==> config.mk <==
export PLATFORM = ihp-sg13g2
export DESIGN_NAME = gate4_tt_sequencer
export DESIGN_NICKNAME = d
export VERILOG_FILES = /design/src/rtl/gate4_tt_sequencer.sv
export SDC_FILE = /design/constraint.sdc
export NUM_CORES = 1
export LEC_CHECK = 0
export ABC_CLOCK_PERIOD_IN_PS = 1810
export BUFFER_PORTS_ARGS = -buffer_cell sg13g2_buf_4
export CELL_PAD_IN_SITES_DETAIL_PLACEMENT = 0
export CELL_PAD_IN_SITES_GLOBAL_PLACEMENT = 1
export CORE_UTILIZATION = 30
export DETAILED_ROUTE_END_ITERATION = 7
export HOLD_SLACK_MARGIN = 0.12
export PLACE_DENSITY = 0.6
export SLEW_MARGIN = 20
export SYNTH_ARGS = -nofsm -noshare
export SYNTH_HDL_FRONTEND = slang
export SYNTH_SLANG_ARGS = --single-unit
export TNS_END_PERCENT = 100
==> constraint.sdc <==
create_clock -name i_clk -period 1.81 [get_ports i_clk]
set_input_delay 0.0905 -clock i_clk [delete_from_list [all_inputs] [get_ports i_clk]]
set_output_delay 0.0905 -clock i_clk [all_outputs]
set_load 0.03 [all_outputs]
==> src/rtl/gate4_tt_sequencer.sv <==
// Truth-table sequencer for a 4-input, 1-output gate: walks patterns 0..15, settles, samples, counts mismatches.
// Optional first-failure capture ports are enabled by defining GATE4_TT_FAIL_CAPTURE_EN.
module gate4_tt_sequencer #(
   parameter logic [15:0] EXPECT_TT  = 16'h7FFF,
   parameter int unsigned SETTLE_CYC = 4
) (
   input  logic       i_clk,
   input  logic       i_rst_n,
   input  logic       i_start,
   input  logic       i_f,
   output logic       o_a,
   output logic       o_b,
   output logic       o_c,
   output logic       o_d,
   output logic [3:0] o_pattern,
   output logic       o_busy,
   output logic       o_done,
   output logic [4:0] o_err_cnt,
`ifdef GATE4_TT_FAIL_CAPTURE_EN
   output logic       o_fail_seen,
   output logic [3:0] o_first_fail,
`endif
   output logic       o_pass
);

   localparam logic [1:0] ST_IDLE   = 2'd0;
   localparam logic [1:0] ST_SETTLE = 2'd1;
   localparam logic [1:0] ST_SAMPLE = 2'd2;
   localparam logic [1:0] ST_DONE   = 2'd3;

   // A settle time of 0 behaves like 1, so the last count value is clamped at 0.
   localparam logic [7:0] SETTLE_LAST = (SETTLE_CYC == 0) ? 8'd0 : 8'(SETTLE_CYC - 1);

   logic [1:0] r_state;
   logic [3:0] r_pattern;
   logic [7:0] r_cnt;
   logic [4:0] r_err_cnt;
   logic       r_busy;
   logic       r_done;
   logic       w_expect;
   logic       w_mismatch;
`ifdef GATE4_TT_FAIL_CAPTURE_EN
   logic       r_fail_seen;
   logic [3:0] r_first_fail;
`endif

   assign w_expect   = EXPECT_TT[r_pattern];
   // NOTE: case inequality makes an X or Z on the gate output count as a mismatch rather than propagate X.
   assign w_mismatch = (i_f !== w_expect);

   // NOTE: all state uses non-blocking assignments so every register samples pre-edge values.
   always_ff @(posedge i_clk or negedge i_rst_n) begin
      if (!i_rst_n) begin
         r_state      <= ST_IDLE;
         r_pattern    <= 4'd0;
         r_cnt        <= 8'd0;
         r_err_cnt    <= 5'd0;
         r_busy       <= 1'b0;
         r_done       <= 1'b0;
`ifdef GATE4_TT_FAIL_CAPTURE_EN
         r_fail_seen  <= 1'b0;
         r_first_fail <= 4'd0;
`endif
      end else begin
         case (r_state)
            ST_IDLE, ST_DONE: begin
               if (i_start) begin
                  r_state      <= ST_SETTLE;
                  r_pattern    <= 4'd0;
                  r_cnt        <= 8'd0;
                  r_err_cnt    <= 5'd0;
                  r_busy       <= 1'b1;
                  r_done       <= 1'b0;
`ifdef GATE4_TT_FAIL_CAPTURE_EN
                  r_fail_seen  <= 1'b0;
                  r_first_fail <= 4'd0;
`endif
               end
            end
            ST_SETTLE: begin
               if (r_cnt == SETTLE_LAST) begin
                  r_state <= ST_SAMPLE;
               end else begin
                  r_cnt <= r_cnt + 8'd1;
               end
            end
            ST_SAMPLE: begin
               if (w_mismatch) begin
                  r_err_cnt <= r_err_cnt + 5'd1;
`ifdef GATE4_TT_FAIL_CAPTURE_EN
                  if (!r_fail_seen) begin
                     r_fail_seen  <= 1'b1;
                     r_first_fail <= r_pattern;
                  end
`endif
               end
               if (r_pattern == 4'hF) begin
                  r_state <= ST_DONE;
                  r_busy  <= 1'b0;
                  r_done  <= 1'b1;
               end else begin
                  r_pattern <= r_pattern + 4'd1;
                  r_cnt     <= 8'd0;
                  r_state   <= ST_SETTLE;
               end
            end
            default: begin
               r_state <= ST_IDLE;
               r_busy  <= 1'b0;
               r_done  <= 1'b0;
            end
         endcase
      end
   end

   assign o_a       = r_pattern[3];
   assign o_b       = r_pattern[2];
   assign o_c       = r_pattern[1];
   assign o_d       = r_pattern[0];
   assign o_pattern = r_pattern;
   assign o_busy    = r_busy;
   assign o_done    = r_done;
   assign o_err_cnt = r_err_cnt;
   assign o_pass    = r_done && (r_err_cnt == 5'd0);
`ifdef GATE4_TT_FAIL_CAPTURE_EN
   assign o_fail_seen  = r_fail_seen;
   assign o_first_fail = r_first_fail;
`endif

endmodule

==> results of run 1 <==
-- worst register-to-register path, stage delays in order (launching register included) --
cell             delay [ns]
sg13g2_dfrbpq_1        0.25
sg13g2_nor2b_1         0.21
sg13g2_buf_1           0.17
sg13g2_nand4_1         0.20
sg13g2_nor3_1          0.15
sg13g2_mux2_1          0.18
-- cell families (layout without fill, tap and decap cells) --
| kind of cell | after synthesis | in the layout |
|---|---|---|
| mux | 5 | 5 |
| flops | 21 | 21 |
| simple gates | 50 | 50 |
| compound gates | 32 | 32 |
| xor+xnor | 3 | 3 |
| buf+inv | 24 | 48 |
-- flip-flops by register name (all words and copies together) (netlist names) --
signal,count
o_busy,1
o_pattern,4
o_err_cnt,5
o_done,1
r_state,2
r_cnt,8
-- cell usage in the layout, fill, tap and decap left out, types with 5 or more instances in the layout --
master,count
sg13g2_a21o_1,8
sg13g2_a21oi_1,14
sg13g2_buf_1,5
sg13g2_buf_4,24
sg13g2_dfrbpq_1,21
sg13g2_inv_1,18
sg13g2_nand2_1,8
sg13g2_nand3_1,8
sg13g2_nor2_1,7
sg13g2_nor3_1,6
sg13g2_o21ai_1,6
-- metal layers --
| layer | global-route usage | routed length, um |
|---|---|---|
| Metal2 | 0.0892 | 1920 |
| Metal4 | 0.00300 | 92 |
| Metal5 | 0 | 0 |
| Metal3 | 0.0699 | 1790 |
-- layout make-up --
cell class | count | area (um^2)
Fill cell | 435 | 4210
Sequential cell | 21 | 1030
Multi-Input combinational cell | 90 | 931
Timing Repair Buffer | 25 | 328
Inverter | 15 | 81.6
Clock buffer | 5 | 72.6
Clock inverter | 3 | 16.3
-- through the flow --
step | area, um^2 | worst slack, ns | hold WS, ns | util
global placement | 2350 | 0.588 | 0.302 | 0.353
detailed placement | 2350 | 0.557 | 0.305 | 0.353
global route | 2460 | 0.426 | 0.178 | 0.369
floorplan | 2130 | 0.702 | 0.188 | -
finish | 2460 | 0.528 | 0.176 | 0.369
CTS | 2460 | 0.540 | 0.169 | 0.369
-- report_power, final --
part	switching [mW]	internal (mW)
sequential	0.0675	0.757
combinational	0.191	0.168
clock	0.104	0.107
-- timing repair --
item,in CTS,in global routing
setup buffers,0,0
endpoints found under the hold margin,5,0
gates resized for setup,0,0
hold buffers,1,0
-- worst max path at each step --
stage	startpoint	endpoint	slack, ns	depth (start not counted)
3_3_place_gp	r_state[1]$_DFFE_PN0P_	o_err_cnt[4]$_DFFE_PN0P_	0.59	5
3_5_place_dp	r_state[1]$_DFFE_PN0P_	o_err_cnt[4]$_DFFE_PN0P_	0.56	5
6_report	r_state[1]$_DFFE_PN0P_	o_err_cnt[4]$_DFFE_PN0P_	0.53	5
4_1_cts	r_state[1]$_DFFE_PN0P_	o_err_cnt[4]$_DFFE_PN0P_	0.54	5
5_1_grt	r_state[1]$_DFFE_PN0P_	o_err_cnt[4]$_DFFE_PN0P_	0.43	5
2_1_floorplan	o_pattern[2]$_DFFE_PN0P_	o_err_cnt[2]$_DFFE_PN0P_	0.70	5
==> run_summary.xml, run 1 <==
<?xml version="1.0" encoding="UTF-8"?>
<metrics>
  <group name="cts">
    <metric name="worst_skew_pair.late_latency" unit="ns">0.19</metric>
    <metric name="cts.clk_slew.worst_paths" unit="ns">0.04</metric>
    <metric name="numCtsBuffers" unit="">5</metric>
    <metric name="clock_sink_count" unit="">21</metric>
    <metric name="cts-root-to-sink-buffers" unit="">2</metric>
    <metric name="tritoncts" unit="">done</metric>
    <metric name="cts_max_level" unit="">2</metric>
    <metric name="root_buffer" unit="">sg13g2_buf_4</metric>
  </group>
  <group name="sta">
    <metric name="slew_viol_final" unit="">0</metric>
    <metric name="final.setup_skew" unit="ns">0.00300</metric>
    <metric name="tightest_slew" unit="ns">0.306</metric>
    <metric name="timing.final.crit_share" unit="">0.708</metric>
    <metric name="maxSlewHeadroom" unit="">0.878</metric>
    <metric name="unrepaired_setup_endpoints_after_global_routing" unit="">false</metric>
    <metric name="timing.final.crit_period" unit="ns">1.28</metric>
    <metric name="fmax" unit="GHz">0.780</metric>
    <metric name="tns" unit="ns">0</metric>
    <metric name="drv_fanout" unit="">0</metric>
    <metric name="finalHoldViolCount" unit="">0</metric>
    <metric name="report.final.setup_viol" unit="">0</metric>
  </group>
  <group name="floorplan">
    <metric name="placeableCoreArea" unit="um^2">6670</metric>
    <metric name="floorplan.initialDensity" unit="">0.320</metric>
    <metric name="std_cell_rows" unit="">21</metric>
    <metric name="io_pins" unit="">20</metric>
    <metric name="fp.dieH" unit="um">119</metric>
    <metric name="die_area" unit="um^2">14200</metric>
    <metric name="dieWidth" unit="um">119</metric>
    <metric name="nWellTaps" unit="">0</metric>
  </group>
  <group name="worst_setup_path">
    <metric name="slowest_delay" unit="ns">0.25</metric>
    <metric name="end_kind" unit="">register</metric>
    <metric name="setup.worst_path.start_class" unit="">register</metric>
    <metric name="critical_path_required" unit="ns">1.88</metric>
    <metric name="cp.arrival" unit="ns">1.36</metric>
    <metric name="path_cells" unit="">nor2b_1, buf_1, nand4_1, nor3_1, mux2_1</metric>
    <metric name="cp_num_buf_inv" unit="">1</metric>
    <metric name="timing.setup.critical_path_class" unit="">register to register</metric>
    <metric name="crit_path_top_delay_cell" unit="">sg13g2_dfrbpq_1</metric>
    <metric name="reg2reg_setup_slack" unit="ns">0.53</metric>
    <metric name="critical_path.top_delay_family" unit="">simple AND/OR/NAND/NOR gates</metric>
    <metric name="r2r_cells" unit="">5</metric>
    <metric name="regToRegEndpoint" unit="">o_err_cnt[4]$_DFFE_PN0P_</metric>
    <metric name="cp_max_fanout" unit="">8</metric>
    <metric name="regToRegStartpoint" unit="">r_state[1]$_DFFE_PN0P_</metric>
  </group>
  <group name="pwr">
    <metric name="total_design_power" unit="mW">1.39</metric>
    <metric name="leakage" unit="nW">274</metric>
    <metric name="power.ir.vdd_worst" unit="mV">3.94</metric>
    <metric name="power.density_cell_area" unit="nW/um^2">567</metric>
  </group>
  <group name="cells_and_area">
    <metric name="insertedDiodeCount" unit="">0</metric>
    <metric name="final_cell_count_no_fill" unit="">159</metric>
    <metric name="area_growth_syn_to_layout" unit="%">15.3</metric>
    <metric name="final_layout_size_suffix_gt1_frac" unit="">0.157</metric>
    <metric name="design.final.nets" unit="">162</metric>
  </group>
  <group name="yosys">
    <metric name="synth.ff_latch_count" unit="">21</metric>
    <metric name="netlist_instances" unit="">135</metric>
    <metric name="synthTopCellsByArea" unit="">sg13g2_dfrbpq_1, sg13g2_a21oi_1, sg13g2_a21o_1</metric>
    <metric name="synth.yosys.seq_area_share" unit="">0.483</metric>
    <metric name="yosysTopAreaCell" unit="">sg13g2_dfrbpq_1</metric>
    <metric name="cell_with_the_most_instances_after_synthesis" unit="">sg13g2_dfrbpq_1</metric>
    <metric name="synthesis.yosys.warnings" unit="">1</metric>
    <metric name="syn-num-nets" unit="">139</metric>
    <metric name="synth.cells.most_frequent" unit="">sg13g2_dfrbpq_1, sg13g2_inv_1, sg13g2_a21oi_1</metric>
    <metric name="portion_of_netlist_area_occupied_by_mux_cells" unit="">0.0434</metric>
    <metric name="synth-main-ff-cell" unit="">sg13g2_dfrbpq_1</metric>
    <metric name="syn_area_per_cell" unit="um^2">15.8</metric>
    <metric name="synth_largest_type_area_fraction" unit="">0.483</metric>
    <metric name="cell_area_synth" unit="um^2">2130</metric>
    <metric name="synth_compound_gate_area_share" unit="">0.157</metric>
    <metric name="fraction_of_synthesized_cell_area_in_xor_and_xnor_cells" unit="">0.0204</metric>
    <metric name="main_combinational_cell_family_by_area_after_synthesis" unit="">simple AND/OR/NAND/NOR gates</metric>
    <metric name="post_synth_and_or_nand_nor_area_fraction" unit="">0.216</metric>
    <metric name="post_synth_num_cell_types" unit="">28</metric>
  </group>
  <group name="global_route">
    <metric name="grt_pass1_wl" unit="um">6290</metric>
    <metric name="overall_global_routing_resource_usage" unit="">0.0399</metric>
    <metric name="number_of_global_route_vias_before_repair" unit="">1022</metric>
    <metric name="grt.overflow.total" unit="">0</metric>
    <metric name="initial_antenna_violation_count" unit="">0</metric>
    <metric name="grt_max_degree" unit="">9</metric>
  </group>
  <group name="min_path">
    <metric name="worst_hold_startpoint" unit="">i_start</metric>
    <metric name="hold_path_end" unit="">o_err_cnt[1]$_DFFE_PN0P_</metric>
    <metric name="worst_hold_path_type" unit="">input pin to register</metric>
    <metric name="hold_path_depth" unit="">3</metric>
  </group>
  <group name="place">
    <metric name="placement.io_buffers" unit="">19</metric>
    <metric name="detailed_place_hpwl" unit="um">3030</metric>
    <metric name="globalplace.congestion" unit="">0.447</metric>
    <metric name="dp_cells" unit="">150</metric>
  </group>
  <group name="detailed_routing">
    <metric name="route.detailed.drc" unit="">0</metric>
    <metric name="avgViaCountPerCell" unit="">6.08</metric>
    <metric name="wirelength" unit="um">3810</metric>
    <metric name="drtIter0Drc" unit="">54</metric>
    <metric name="drtAntennaViolNets" unit="">0</metric>
    <metric name="vias" unit="">967</metric>
    <metric name="route.detailed.wl_per_inst" unit="um">23.9</metric>
    <metric name="dr.pass1.iters" unit="">3</metric>
  </group>
  <group name="run_status">
    <metric name="status" unit="">finished, final reports clean</metric>
  </group>
  <group name="flow_run">
    <metric name="maxCapViolCount" unit="">0</metric>
  </group>
</metrics>
Power figures use the tool's default switching activity.
==> inputs of run 2 (changes only) <==
- ABC_CLOCK_PERIOD_IN_PS: 1810 -> 1100
- PLACE_DENSITY: 0.6 -> 0.62
- clock period: 1.81 -> 1.1 ns (I/O delays scaled with it)
==> run_summary.xml, run 2 (same netlist as run 1, synthesis figures left out) <==
<?xml version="1.0" encoding="UTF-8"?>
<metrics>
  <group name="pwr">
    <metric name="sequentialPowerShare" unit="">0.567</metric>
    <metric name="internal-power" unit="mW">1.74</metric>
    <metric name="leakage" unit="nW">266</metric>
    <metric name="clock_power_share" unit="">0.149</metric>
    <metric name="p_switching" unit="mW">0.632</metric>
    <metric name="power.density_cell_area" unit="nW/um^2">893</metric>
    <metric name="power.ir.vdd_worst" unit="mV">10.7</metric>
    <metric name="switching_power_share_of_the_total" unit="">0.266</metric>
    <metric name="pwr-share-comb" unit="">0.284</metric>
  </group>
  <group name="worst_setup_path">
    <metric name="end_kind" unit="">register</metric>
    <metric name="cp.arrival" unit="ns">1.12</metric>
    <metric name="regToRegStartpoint" unit="">r_state[1]$_DFFE_PN0P_</metric>
    <metric name="setup.worst_path.start_class" unit="">register</metric>
    <metric name="critPathLaunch" unit="">r_state[1]$_DFFE_PN0P_</metric>
    <metric name="critical_path_required" unit="ns">1.18</metric>
    <metric name="timing.setup.critical_path_class" unit="">register to register</metric>
    <metric name="cp_max_fanout" unit="">5</metric>
    <metric name="regToRegEndpoint" unit="">r_cnt[2]$_DFFE_PN0P_</metric>
    <metric name="critical_path_sink" unit="">r_cnt[2]$_DFFE_PN0P_</metric>
    <metric name="r2r_cells" unit="">5</metric>
    <metric name="reg2reg_setup_slack" unit="ns">0.06</metric>
  </group>
  <group name="cts">
    <metric name="clock_sink_count" unit="">21</metric>
    <metric name="root_buffer" unit="">sg13g2_buf_4</metric>
    <metric name="cts_max_level" unit="">2</metric>
    <metric name="cts-root-to-sink-buffers" unit="">2</metric>
    <metric name="numCtsBuffers" unit="">5</metric>
    <metric name="cts.clk_slew.worst_paths" unit="ns">0.05</metric>
    <metric name="tritoncts" unit="">done</metric>
    <metric name="worst_skew_pair.late_latency" unit="ns">0.19</metric>
  </group>
  <group name="floorplan">
    <metric name="fp.dieH" unit="um">119</metric>
    <metric name="dieWidth" unit="um">119</metric>
    <metric name="std_cell_rows" unit="">21</metric>
    <metric name="floorplan.initialDensity" unit="">0.320</metric>
    <metric name="placeableCoreArea" unit="um^2">6670</metric>
    <metric name="die_area" unit="um^2">14200</metric>
    <metric name="io_pins" unit="">20</metric>
    <metric name="nWellTaps" unit="">0</metric>
  </group>
  <group name="detailed_routing">
    <metric name="dr.pass1.iters" unit="">4</metric>
    <metric name="drtIter0Drc" unit="">46</metric>
    <metric name="avgViaCountPerCell" unit="">5.80</metric>
    <metric name="route.detailed.wl_per_inst" unit="um">22.8</metric>
    <metric name="wirelength" unit="um">4080</metric>
    <metric name="route.detailed.drc" unit="">0</metric>
    <metric name="drtAntennaViolNets" unit="">0</metric>
    <metric name="vias" unit="">1039</metric>
  </group>
  <group name="global_route">
    <metric name="overall_global_routing_resource_usage" unit="">0.0428</metric>
    <metric name="grt_max_degree" unit="">9</metric>
    <metric name="initial_antenna_violation_count" unit="">0</metric>
    <metric name="grt_pass1_wl" unit="um">6760</metric>
    <metric name="grt.overflow.total" unit="">0</metric>
    <metric name="number_of_global_route_vias_before_repair" unit="">1080</metric>
  </group>
  <group name="sta">
    <metric name="drv_fanout" unit="">0</metric>
    <metric name="maxSlewHeadroom" unit="">0.911</metric>
    <metric name="finalHoldViolCount" unit="">0</metric>
    <metric name="report.final.setup_viol" unit="">0</metric>
    <metric name="final.setup_skew" unit="ns">0.00660</metric>
    <metric name="fmax" unit="GHz">0.961</metric>
    <metric name="final.hold.worst_slack" unit="ns">0.235</metric>
    <metric name="timing.final.crit_period" unit="ns">1.04</metric>
    <metric name="slew_viol_final" unit="">0</metric>
    <metric name="tightest_slew" unit="ns">0.222</metric>
    <metric name="timing.final.crit_share" unit="">0.946</metric>
  </group>
  <group name="cells_and_area">
    <metric name="final_layout_size_suffix_gt1_frac" unit="">0.196</metric>
    <metric name="area_growth_syn_to_layout" unit="%">24.7</metric>
    <metric name="insertedDiodeCount" unit="">0</metric>
    <metric name="mostFrequentLayoutCells" unit="">sg13g2_buf_4, sg13g2_dfrbpq_1, sg13g2_buf_1</metric>
    <metric name="design.final.nets" unit="">182</metric>
    <metric name="layout_commonest_cell" unit="">sg13g2_buf_4</metric>
    <metric name="largest_register_ffs" unit="">8</metric>
    <metric name="layout.filler_cells" unit="">416</metric>
    <metric name="registers.top_by_ff_count" unit="">r_cnt</metric>
    <metric name="final_cell_area" unit="um^2">2660</metric>
  </group>
  <group name="place">
    <metric name="globalplace.congestion" unit="">0.447</metric>
    <metric name="placed_cell_area" unit="um^2">2470</metric>
    <metric name="detailed_place_hpwl" unit="um">3220</metric>
    <metric name="placement.io_buffers" unit="">19</metric>
  </group>
  <group name="run_status">
    <metric name="status" unit="">finished, final reports clean</metric>
  </group>
  <group name="flow_run">
    <metric name="maxCapViolCount" unit="">0</metric>
  </group>
  <group name="min_path">
    <metric name="worst_hold_path_type" unit="">input pin to register</metric>
  </group>
</metrics>
-- run 2: cell count changes in the layout (fill, tap and decap cells not counted), sizes merged --
| cell | previous run | this run |
|---|---|---|
| dlygate4sd3 | 1 | 2 |
| buf | 29 | 48 |
-- run 2: critical path, cell delays in order, from the launching register on --
cell and delay [ns]:
sg13g2_dfrbpq_1 0.21, sg13g2_xnor2_1 0.16, sg13g2_a22oi_1 0.18, sg13g2_buf_1 0.11
sg13g2_nand3_1 0.10, sg13g2_mux2_1 0.15
-- run 2: power groups by stage --
stage	combinational, mW	clock (mW)	sequential (mW)
2_1_floorplan	0.392	0	1.38
3_3_place_gp	0.636	0	1.35
3_5_place_dp	0.646	0	1.36
4_1_cts	0.655	0.368	1.34
5_1_grt	0.752	0.409	1.36
6_report	0.674	0.354	1.35
-- run 2: worst min-delay path by stage --
stage	startpoint	endpoint	slack [ns]	cells past startpoint
2_1_floorplan	i_rst_n	o_busy$_DFFE_PN0P_	0.15	0
3_3_place_gp	i_rst_n	r_cnt[6]$_DFFE_PN0P_	0.27	1
3_5_place_dp	i_rst_n	r_cnt[6]$_DFFE_PN0P_	0.27	1
4_1_cts	i_start	o_err_cnt[1]$_DFFE_PN0P_	0.12	3
5_1_grt	i_f	o_err_cnt[2]$_DFFE_PN0P_	0.23	4
6_report	i_f	o_err_cnt[2]$_DFFE_PN0P_	0.24	4
-- run 2: final cells by class --
class | count | area, um^2 | area share
Inverter | 15 | 81.6 | 0.0307
Clock inverter | 3 | 16.3 | 0.00614
Clock buffer | 5 | 72.6 | 0.0273
Multi-Input combinational cell | 90 | 962 | 0.362
Sequential cell | 21 | 1030 | 0.388
Timing Repair Buffer | 45 | 495 | 0.186
-- run 2: routing by layer --
metal   vias up  track usage  wire [um]
Metal1      569            -          -
Metal2      466        0.110       2270
Metal3        4       0.0666       1800
Metal4        0            0          7
Metal5        -            0          0
-- run 2: what timing repair did --
action                                 CTS  global route
endpoints found under the hold margin    5             1
resized for setup                        1             6
gates cloned                             0             0
hold buffers                             1             1
setup endpoints to repair                3             6
pin swaps                                0             3
setup buffers                            0             4
-- run 2: stage by stage --
| stage | setup TNS [ns] | cells | worst slack, ns | util | total power [mW] |
|---|---|---|---|---|---|
| 6_report | 0 | 179 | 0.0591 | 0.399 | 2.37 |
| 5_1_grt | -0.000420 | 179 | -0.000420 | 0.399 | 2.52 |
| 4_1_cts | 0 | 174 | 0.0459 | 0.387 | 2.37 |
| 3_5_place_dp | -0.000778 | 165 | -0.000778 | 0.371 | 2.01 |
| 3_3_place_gp | 0 | 165 | 0.0269 | 0.371 | 1.99 |
| 2_1_floorplan | 0 | 135 | 0.00417 | - | 1.77 |
==> inputs of run 3 (changes only) <==
- CORE_UTILIZATION: 30 -> 40
- PLACE_DENSITY: 0.62 -> 0.78
==> run_summary.xml, run 3 (same netlist as run 1, synthesis figures left out) <==
<?xml version="1.0" encoding="UTF-8"?>
<metrics>
  <group name="run_status">
    <metric name="status" unit="">finished, final reports clean</metric>
  </group>
  <group name="cells_and_area">
    <metric name="design.final.nets" unit="">183</metric>
    <metric name="area_growth_syn_to_layout" unit="%">24.1</metric>
    <metric name="final_cell_count_no_fill" unit="">180</metric>
    <metric name="mostFrequentLayoutCells" unit="">sg13g2_buf_4, sg13g2_buf_1, sg13g2_inv_1, sg13g2_dfrbpq_1, sg13g2_a21oi_1</metric>
    <metric name="area_occupied_by_multi_input_gates" unit="um^2">947</metric>
    <metric name="largest_register_ffs" unit="">8</metric>
    <metric name="layout_commonest_cell" unit="">sg13g2_buf_4</metric>
    <metric name="final_cell_area" unit="um^2">2650</metric>
    <metric name="regArea" unit="um^2">1030</metric>
    <metric name="registers.top_by_ff_count" unit="">r_cnt</metric>
    <metric name="post-route-util" unit="">0.536</metric>
    <metric name="insertedDiodeCount" unit="">0</metric>
    <metric name="layout.filler_cells" unit="">287</metric>
    <metric name="final_layout_size_suffix_gt1_frac" unit="">0.183</metric>
  </group>
  <group name="sta">
    <metric name="timing.final.crit_share" unit="">0.910</metric>
    <metric name="report.final.setup_viol" unit="">0</metric>
    <metric name="timing.final.crit_period" unit="ns">1.00</metric>
    <metric name="drv_fanout" unit="">0</metric>
    <metric name="tns" unit="ns">0</metric>
    <metric name="fmax" unit="GHz">0.999</metric>
    <metric name="final.setup_skew" unit="ns">0.00145</metric>
    <metric name="unrepaired_setup_endpoints_after_global_routing" unit="">false</metric>
    <metric name="maxSlewHeadroom" unit="">0.909</metric>
    <metric name="slew_viol_final" unit="">0</metric>
    <metric name="finalWorstSetupSlack" unit="ns">0.0986</metric>
    <metric name="tightest_slew" unit="ns">0.229</metric>
    <metric name="final.hold.worst_slack" unit="ns">0.215</metric>
    <metric name="finalHoldViolCount" unit="">0</metric>
  </group>
  <group name="detailed_routing">
    <metric name="drtAntennaViolNets" unit="">0</metric>
    <metric name="route.detailed.drc" unit="">0</metric>
    <metric name="route.detailed.wl_per_inst" unit="um">21.8</metric>
    <metric name="wirelength" unit="um">3920</metric>
    <metric name="vias" unit="">1058</metric>
    <metric name="avgViaCountPerCell" unit="">5.88</metric>
    <metric name="dr.pass1.iters" unit="">4</metric>
    <metric name="drtIter0Drc" unit="">46</metric>
  </group>
  <group name="global_route">
    <metric name="overall_global_routing_resource_usage" unit="">0.0506</metric>
    <metric name="grt_pass1_wl" unit="um">6630</metric>
    <metric name="number_of_global_route_vias_before_repair" unit="">1115</metric>
    <metric name="grt_max_degree" unit="">9</metric>
    <metric name="grt.overflow.total" unit="">0</metric>
    <metric name="initial_antenna_violation_count" unit="">0</metric>
  </group>
  <group name="floorplan">
    <metric name="dieWidth" unit="um">108</metric>
    <metric name="io_pins" unit="">20</metric>
    <metric name="floorplan.initialDensity" unit="">0.432</metric>
    <metric name="nWellTaps" unit="">0</metric>
    <metric name="die_area" unit="um^2">11700</metric>
    <metric name="fp.dieH" unit="um">108</metric>
    <metric name="std_cell_rows" unit="">18</metric>
    <metric name="placeableCoreArea" unit="um^2">4930</metric>
  </group>
  <group name="worst_setup_path">
    <metric name="crit_path_top_delay_cell" unit="">sg13g2_dlygate4sd3_1</metric>
    <metric name="end_kind" unit="">register</metric>
    <metric name="critical_path.top_delay_family" unit="">buffers and inverters</metric>
    <metric name="cp_max_fanout" unit="">6</metric>
    <metric name="critical_path_required" unit="ns">1.18</metric>
    <metric name="timing.setup.critical_path_class" unit="">input pin to register</metric>
    <metric name="slowest_delay" unit="ns">0.35</metric>
    <metric name="setup.worst_path.start_class" unit="">input pin</metric>
    <metric name="cp.arrival" unit="ns">1.08</metric>
    <metric name="path_cells" unit="">dlygate4sd3_1, buf_4, inv_1, a22oi_1, buf_1, nand3_1, mux2_1</metric>
    <metric name="cp_num_buf_inv" unit="">4</metric>
  </group>
  <group name="cts">
    <metric name="worst_skew_pair.late_latency" unit="ns">0.19</metric>
    <metric name="cts_max_level" unit="">2</metric>
    <metric name="cts.clk_slew.worst_paths" unit="ns">0.04</metric>
    <metric name="clock_sink_count" unit="">21</metric>
    <metric name="root_buffer" unit="">sg13g2_buf_4</metric>
    <metric name="tritoncts" unit="">done</metric>
    <metric name="numCtsBuffers" unit="">5</metric>
    <metric name="cts-root-to-sink-buffers" unit="">2</metric>
  </group>
  <group name="place">
    <metric name="detailed_place_hpwl" unit="um">3030</metric>
    <metric name="globalplace.congestion" unit="">0.517</metric>
    <metric name="placement.io_buffers" unit="">19</metric>
    <metric name="post-place-ws" unit="ns">0.000533</metric>
    <metric name="placed_cell_area" unit="um^2">2450</metric>
    <metric name="dp_cells" unit="">163</metric>
  </group>
  <group name="pwr">
    <metric name="power.density_cell_area" unit="nW/um^2">900</metric>
    <metric name="leakage" unit="nW">155</metric>
    <metric name="power.ir.vdd_worst" unit="mV">6.28</metric>
    <metric name="total_design_power" unit="mW">2.38</metric>
  </group>
  <group name="min_path">
    <metric name="worst_hold_path_type" unit="">input pin to register</metric>
  </group>
  <group name="flow_run">
    <metric name="maxCapViolCount" unit="">0</metric>
  </group>
</metrics>
==> run 3: path summary, 6_finish.rpt <==
check | depth (start not counted) | startpoint | to | slack (ns)
worst max register to register | 4 | o_pattern[3]$_DFFE_PN0P_ | o_err_cnt[4]$_DFFE_PN0P_ | 0.1
max in group asynchronous | 3 | i_rst_n | o_err_cnt[3]$_DFFE_PN0P_ | 0.36
worst min-delay path | 5 | i_f | o_err_cnt[3]$_DFFE_PN0P_ | 0.21
min in group asynchronous | 2 | i_rst_n | r_cnt[3]$_DFFE_PN0P_ | 0.45
worst max-delay path | 7 | i_start | r_cnt[2]$_DFFE_PN0P_ | 0.1
worst min register to register | 2 | o_done$_DFFE_PN0P_ | o_done$_DFFE_PN0P_ | 0.33
==> run 3: power by group <==
part	switching [mW]	total (mW)	internal [mW]
logic	0.354	0.678	0.324
clock network	0.176	0.352	0.176
registers	0.102	1.35	1.25
total	0.631	2.38	1.75
==> run 3: layout make-up <==
cell class	instances	share of cell area
sequential	21	0.391
multi-input combinational	90	0.358
timing repair buffer	46	0.187
inverter	15	0.0309
clock buffer	5	0.0274
clock inverter	3	0.00617
==> run 3: worst reg2reg max path: cells and delay by family (launching register included) <==
family	cells	stage delay [ns]
flip-flops	1	0.18
multiplexers	1	0.19
XOR/XNOR	1	0.13
AND/OR/NAND/NOR	2	0.39
==> run 3: repair_timing <==
action	CTS	global route
setup buffers	2	5
hold endpoints to repair	7	0
resized for setup	0	5
endpoints found under the setup margin	2	14
pin swaps	1	4
hold buffers	2	0
==> run 3: metal layers <==
metal | track usage | up-vias | routed length (um)
Metal1 | - | 570 | -
Metal2 | 0.127 | 483 | 2080
Metal3 | 0.0812 | 5 | 1830
Metal4 | 0 | 0 | 6
Metal5 | 0 | - | 0
